--- src/rtl/proc_pkg.sv ---
// Shared datapath types and constants for the processor register file.
// Default widths here size the convenience typedefs used outside parametrised blocks.
package proc_pkg;

    localparam int DW_DEFAULT   = 32;
    localparam int NREG_DEFAULT = 32;
    localparam int AW_DEFAULT   = $clog2(NREG_DEFAULT);

    localparam int unsigned ZERO_REG = 0;

    typedef logic [AW_DEFAULT-1:0] reg_addr_t;
    typedef logic [DW_DEFAULT-1:0] word_t;

endpackage

--- src/rtl/reg_file_bypass_if.sv ---
// Register-file access bundle: one write port, NRD packed read ports and the busy-scoreboard controls.
// The master side is the pipeline (decode/writeback); the slave side is the register file.
interface reg_file_bypass_if
    import proc_pkg::*;
#(
    parameter int DW  = DW_DEFAULT,
    parameter int AW  = AW_DEFAULT,
    parameter int NRD = 2
) ();

    logic                reg_write;
    logic [AW-1:0]       write_reg;
    logic [DW-1:0]       write_data;
    logic [NRD*AW-1:0]   rd_addr;
    logic [NRD*DW-1:0]   rd_data;
    logic [NRD-1:0]      rd_busy;
    logic                busy_set;
    logic [AW-1:0]       busy_reg;

    modport master (
        output reg_write, write_reg, write_data, rd_addr, busy_set, busy_reg,
        input  rd_data, rd_busy
    );

    modport slave (
        input  reg_write, write_reg, write_data, rd_addr, busy_set, busy_reg,
        output rd_data, rd_busy
    );

endinterface

--- src/rtl/rf_read_port.sv ---
// One read port: register-0 forcing, same-cycle write bypass and an optional output register.
// wr_en arrives already qualified (reset released, write_reg != 0).
module rf_read_port #(
    parameter int DW       = 32,
    parameter int AW       = 5,
    parameter int REG_READ = 0
) (
    input  logic          clk,
    input  logic          rst,
    input  logic [AW-1:0] addr,
    input  logic          wr_en,
    input  logic [AW-1:0] write_reg,
    input  logic [DW-1:0] write_data,
    input  logic [DW-1:0] mem_data,
    input  logic          mem_busy,
    output logic [DW-1:0] data,
    output logic          busy
);

    logic          hit;
    logic [DW-1:0] data_d;
    logic          busy_d;

    always_comb begin
        // NOTE: every output of this block gets a default before the if-chain so no path leaves a latch.
        hit    = wr_en && (write_reg == addr);
        data_d = mem_data;
        busy_d = mem_busy && !hit;
        if (addr == '0) begin
            data_d = '0;
        end else if (hit) begin
            data_d = write_data;
        end
    end

    generate
        if (REG_READ != 0) begin : g_reg
            always_ff @(posedge clk or negedge rst) begin
                if (!rst) begin
                    data <= '0;
                    busy <= 1'b0;
                end else begin
                    data <= data_d;
                    busy <= busy_d;
                end
            end
        end else begin : g_comb
            logic unused_clk_rst;
            assign unused_clk_rst = clk ^ rst;
            assign data = data_d;
            assign busy = busy_d;
        end
    endgenerate

endmodule

--- src/rtl/reg_file_bypass.sv ---
// Parametrised register file with per-port write bypass, optional registered reads and a
// per-register busy scoreboard for RAW hazard detection. Register 0 is constant zero and never busy.
module reg_file_bypass
    import proc_pkg::*;
#(
    parameter  int DW       = DW_DEFAULT,
    parameter  int NREG     = NREG_DEFAULT,
    parameter  int NRD      = 2,
    parameter  int REG_READ = 0,
    localparam int AW       = $clog2(NREG)
) (
    input  logic             clk,
    input  logic             rst,
    reg_file_bypass_if.slave bus
);

    logic [DW-1:0]   mem [NREG];
    logic [NREG-1:0] busy;
    logic            wr_en;
    logic            set_en;

    // Gating with rst also suppresses the bypass while reset is held.
    assign wr_en  = rst && bus.reg_write && (bus.write_reg != AW'(ZERO_REG));
    assign set_en = bus.busy_set && (bus.busy_reg != AW'(ZERO_REG));

    always_ff @(posedge clk or negedge rst) begin
        if (!rst) begin
            // NOTE: the array is cleared in reset so every register reads 0 afterwards; this keeps it in flops, not a RAM macro.
            for (int r = 0; r < NREG; r++) begin
                mem[r] <= '0;
            end
        end else if (wr_en) begin
            mem[bus.write_reg] <= bus.write_data;
        end
    end

    always_ff @(posedge clk or negedge rst) begin
        if (!rst) begin
            busy <= '0;
        end else begin
            // NOTE: non-blocking updates resolve last-wins, so the set below overrides a same-edge clear.
            if (wr_en) begin
                busy[bus.write_reg] <= 1'b0;
            end
            if (set_en) begin
                busy[bus.busy_reg] <= 1'b1;
            end
        end
    end

    generate
        for (genvar k = 0; k < NRD; k++) begin : g_port
            logic [AW-1:0] addr;
            assign addr = bus.rd_addr[k*AW +: AW];

            rf_read_port #(
                .DW       (DW),
                .AW       (AW),
                .REG_READ (REG_READ)
            ) u_port (
                .clk        (clk),
                .rst        (rst),
                .addr       (addr),
                .wr_en      (wr_en),
                .write_reg  (bus.write_reg),
                .write_data (bus.write_data),
                .mem_data   (mem[addr]),
                .mem_busy   (busy[addr]),
                .data       (bus.rd_data[k*DW +: DW]),
                .busy       (bus.rd_busy[k])
            );
        end
    endgenerate

endmodule
--- src/flat_wrapper.sv ---
// flat-port wrapper written by rule: the top's interface ports become plain ports
module reg_file_bypass_flat import proc_pkg::*;
#(
    parameter  int DW       = DW_DEFAULT,
    parameter  int NREG     = NREG_DEFAULT,
    parameter  int NRD      = 2,
    parameter  int REG_READ = 0,
    localparam int AW       = $clog2(NREG)
)
  (clk, rst, bus_reg_write, bus_write_reg, bus_write_data, bus_rd_addr, bus_busy_set, bus_busy_reg, bus_rd_data, bus_rd_busy);
  reg_file_bypass_if #(.DW(DW), .NRD(NRD)) bus_i ();
  input  logic clk;
  input  logic rst;
  input wire logic [$bits(bus_i.reg_write)-1:0] bus_reg_write;
  input wire logic [$bits(bus_i.write_reg)-1:0] bus_write_reg;
  input wire logic [$bits(bus_i.write_data)-1:0] bus_write_data;
  input wire logic [$bits(bus_i.rd_addr)-1:0] bus_rd_addr;
  input wire logic [$bits(bus_i.busy_set)-1:0] bus_busy_set;
  input wire logic [$bits(bus_i.busy_reg)-1:0] bus_busy_reg;
  output wire logic [$bits(bus_i.rd_data)-1:0] bus_rd_data;
  output wire logic [$bits(bus_i.rd_busy)-1:0] bus_rd_busy;
  assign bus_i.reg_write = bus_reg_write;
  assign bus_i.write_reg = bus_write_reg;
  assign bus_i.write_data = bus_write_data;
  assign bus_i.rd_addr = bus_rd_addr;
  assign bus_i.busy_set = bus_busy_set;
  assign bus_i.busy_reg = bus_busy_reg;
  assign bus_rd_data = bus_i.rd_data;
  assign bus_rd_busy = bus_i.rd_busy;
  reg_file_bypass #(.DW(DW), .NREG(NREG), .NRD(NRD), .REG_READ(REG_READ)) u_core (.clk(clk), .rst(rst), .bus(bus_i));
endmodule
--- config.mk ---
export PLATFORM = ihp-sg13g2
export DESIGN_NAME = reg_file_bypass_flat
export DESIGN_NICKNAME = d
export VERILOG_FILES = /design/src/rtl/proc_pkg.sv /design/src/rtl/reg_file_bypass_if.sv /design/src/rtl/rf_read_port.sv /design/src/rtl/reg_file_bypass.sv /design/src/flat_wrapper.sv
export SDC_FILE = /design/constraint.sdc
export NUM_CORES = 2
export LEC_CHECK = 0
export BUFFER_PORTS_ARGS = -buffer_cell sg13g2_buf_2
export CORE_UTILIZATION = 30
export CTS_CLUSTER_SIZE = 8
export DETAILED_ROUTE_END_ITERATION = 7
export HOLD_SLACK_MARGIN = 0.12
export PLACE_DENSITY_LB_ADDON = 0.2
export SLEW_MARGIN = 20
export SYNTH_ARGS = -nofsm -noshare
export SYNTH_HDL_FRONTEND = slang
export SYNTH_SLANG_ARGS = --single-unit
export TNS_END_PERCENT = 50
--- constraint.sdc ---
create_clock -name clk -period 3.7 [get_ports clk]
set_clock_uncertainty 0.05 [all_clocks]
set_input_delay 0.37 -clock clk [delete_from_list [all_inputs] [get_ports clk]]
set_output_delay 0.37 -clock clk [all_outputs]
set_load 0.01 [all_outputs]
==> key figures <==
Timing
  – Setup total negative slack: 0 ps
  – Fin. Hold Viols: 0
  – Endpoints failing setup: 0
  – Max-slew violation count: 0
  – Slew Limit Headroom: 55.4%
  – Final setup margin: 622 ps
  – Fin crit period: 3080 ps
  – Fmax: 325 MHz
  – Worst Max-Slew Pin Slew: 1120 ps
  – Crit share post-route: 83.2%
  – RSZ-0062 raised after global routing: false
  – Max-fanout violation count: 1

Floorplanning
  – Tap cells: 0
  – Core footprint: 345,000 µm²
  – I/O Pins: 122
  – Die Y: 624 µm
  – Die Span X: 624 µm
  – DIE AREA: 390,000 µm²
  – Starting density of the core: 30.2%
  – Placement Rows: 155

Route
  – Final WL: 298,000 µm
  – DRC viols: 0
  – Drt pass-1 iters: 5
  – Wirelength per Cell: 64.5 µm
  – First DRT Iteration DRCs: 2,074
  – Routed via count: 37,320
  – Detail-routed via count per cell: 8.07
  – Final ANT Viol Nets: 0

Critical path
  – Critical Path AT: 2660 ps
  – CP max stage delay: 480 ps
  – Slowest cell on crit path: a221oi_1
  – Worst setup EP type: primary output
  – Crit path cell chain: buf_2 -> buf_2 -> buf_4 -> buf_2 -> buf_1 -> mux4_1 -> mux2_1 -> nand2_1 -> a221oi_1 -> buf_1 -> buf_2
  – WP data required: 3280 ps
  – Type of the worst setup path: input pin to primary output
  – WP buf/inv: 7
  – Crit start category: input pin
  – Crit path max-delay family: buffers and inverters
  – Crit path max fanout: 8
  – Top cell by count, worst path: buf_2

Final layout
  – Most common cell after layout, fill and taps aside: mux2_1
  – Nets: 4,684
  – Finished Layout Cells: 4,627
  – Share of layout cells above drive strength 1: 10.5%
  – P&R area growth vs syn: 8.42%
  – Reg area: 50,100 µm²
  – Most frequent cells in the layout: mux2_1, dfrbpq_1, buf_1
  – Ant. Diodes: 0
  – Fillers: 21,209
  – Max reg flops: 992
  – Multi-input logic area: 46,400 µm²
  – Post-layout util: 32.7%

Clock network
  – Post-CTS setup buffer count: 0
  – Worst-skew pair later-pin latency: 420 ps
  – CTS Buf Count: 177
  – CTS tree: built
  – Clock Tree Root: buf_16
  – TritonCTS Sinks: 1,023
  – Worst-path clk slew: 20 ps
  – Htree depth: 5
  – CTS Buffer Depth: 4

Run status
  – Status: finished with violations
  – Failing checks: fanout limit

Logic synthesis
  – Synth cell types: 38
  – FF+latch count, synth: 1,023
  – Top FF cell, synth: dfrbpq_1
  – Synthesized instance count: 3,987
  – Mapped Area: 104,000 µm²
  – Yosys warns: 1
  – Syn Area/Cell: 26.1 µm²
  – Mapped Nets: 4,043
  – Seq/Total Area, Yosys: 48.1%

Pwr
  – PwrDens: 282 nW/µm²
  – Worst-case vdd ir drop: 0.00380 V
  – Leak: 15,300 nW

Global routing
  – Global-route wire length before repair: 408,000 µm
  – Pin count of the biggest net entering global routing: 17
  – Initial antenna violation count: 1
  – Vias in the first global route: 40,576
  – Global Route Usage Sum: 9.70%
  – GRT overflow: 0

Placement
  – Port-buffer cells: 121
  – Placed Cells incl. Taps: 4,412
  – Routability congestion estimate: 0.456
  – Pre-CTS setup slack: 508 ps
  – Dpl hpwl: 223,000 µm

Flow run
  – Max Cap Viol: 0

Min path
  – Hold Crit Class: flop to flop
final cells by class:
cell class | count | area share [%]
sequential | 1023 | 44.4
multi-input combinational | 2421 | 41.1
timing repair buffer | 968 | 7.20
clock buffer | 177 | 7.11
inverter | 37 | 0.180
clock inverter | 1 | 0.00482
synthesized netlist by cell type (2+ instances only):
library cell	number	area [µm²]
mux4_1	431	16400
nor4_2	3	65.3
o21ai_1	74	671
a22oi_1	132	1430
buf_2	96	871
nor2b_1	17	154
mux2_1	1211	22000
xnor2_1	5	72.6
nor3_2	4	65.3
inv_1	36	196
and2_1	27	245
nand4_1	26	283
nor2_1	43	312
nand2b_1	36	327
nor3_1	12	109
nand2_2	2	21.8
dfrbpq_1	1023	50100
xor2_1	5	72.6
or2_1	2	18.1
nor2b_2	6	76.2
a21o_1	20	254
buf_8	133	3140
nand2_1	151	1100
nand3_1	15	136
and3_2	3	38.1
a221oi_1	75	1090
and3_1	3	38.1
a21oi_1	41	372
buf_16	17	771
and4_1	62	900
buf_4	100	1450
nor2_2	11	120
buf_1	160	1160
power by group:
group / switching, mW / internal [mW]
combinational: 1.41 / 2.00
clock: 3.71 / 6.97
sequential: 0.774 / 16.9
metal layers:
| layer | wire, µm | global-route usage (%) | vias to the layer above |
|---|---|---|---|
| Metal2 | 145000 | 21.5 | 18959 |
| Metal3 | 147000 | 17.3 | 642 |
| Metal5 | 228 | 0.0191 | - |
| Metal1 | - | - | 17702 |
| Metal4 | 5570 | 0.228 | 17 |
metrics by stage:
stage / area (µm²) / power, mW / hold slack, ps
global route: 113000 / 32.6 / 181
CTS: 113000 / 31.8 / 173
floorplan: 104000 / 20.0 / 222
global placement: 104000 / 21.2 / 240
detailed placement: 104000 / 21.2 / 244
finish: 113000 / 31.8 / 255
cell families (layout without fill, tap and decap cells):
| kind of cell | Yosys count | count (layout) | synth area share [%] |
|---|---|---|---|
| DFF | 1023 | 1023 | 48.1 |
| muxes | 1642 | 1642 | 36.9 |
| xor gates and xnor gates | 10 | 10 | 0.139 |
| AOI/OAI and AO/OA | 344 | 344 | 3.69 |
| and+or+nand+nor | 425 | 425 | 3.87 |
| buffers and inverters | 543 | 1183 | 7.29 |
worst paths after layout:
check / slack, ps / cells after the start / to / from
worst max-delay path: 620 / 11 / bus_rd_data[32] / bus_rd_addr[7]
worst min-delay path: 260 / 2 / u_core.busy[5]$_DFF_PN0_ / u_core.busy[5]$_DFF_PN0_
worst max register to register: 3180 / 2 / u_core.busy[17]$_DFF_PN0_ / u_core.busy[17]$_DFF_PN0_
worst min register to register: 260 / 2 / u_core.busy[5]$_DFF_PN0_ / u_core.busy[5]$_DFF_PN0_
max in group asynchronous: 1570 / 8 / u_core.mem[161]$_DFFE_PN0P_ / rst
min in group asynchronous: 360 / 2 / u_core.mem[536]$_DFFE_PN0P_ / rst
worst reg2reg max path, stage by stage, from the launching register on:
cell,delay [ps]
dfrbpq_1,210
nand2b_1,70
o21ai_1,50
what timing repair did:
action | CTS | global route
gates resized for setup | 0 | 0
endpoints found under the hold margin | 123 | 0
hold buffers | 37 | 0
Power figures use the tool's default switching activity.
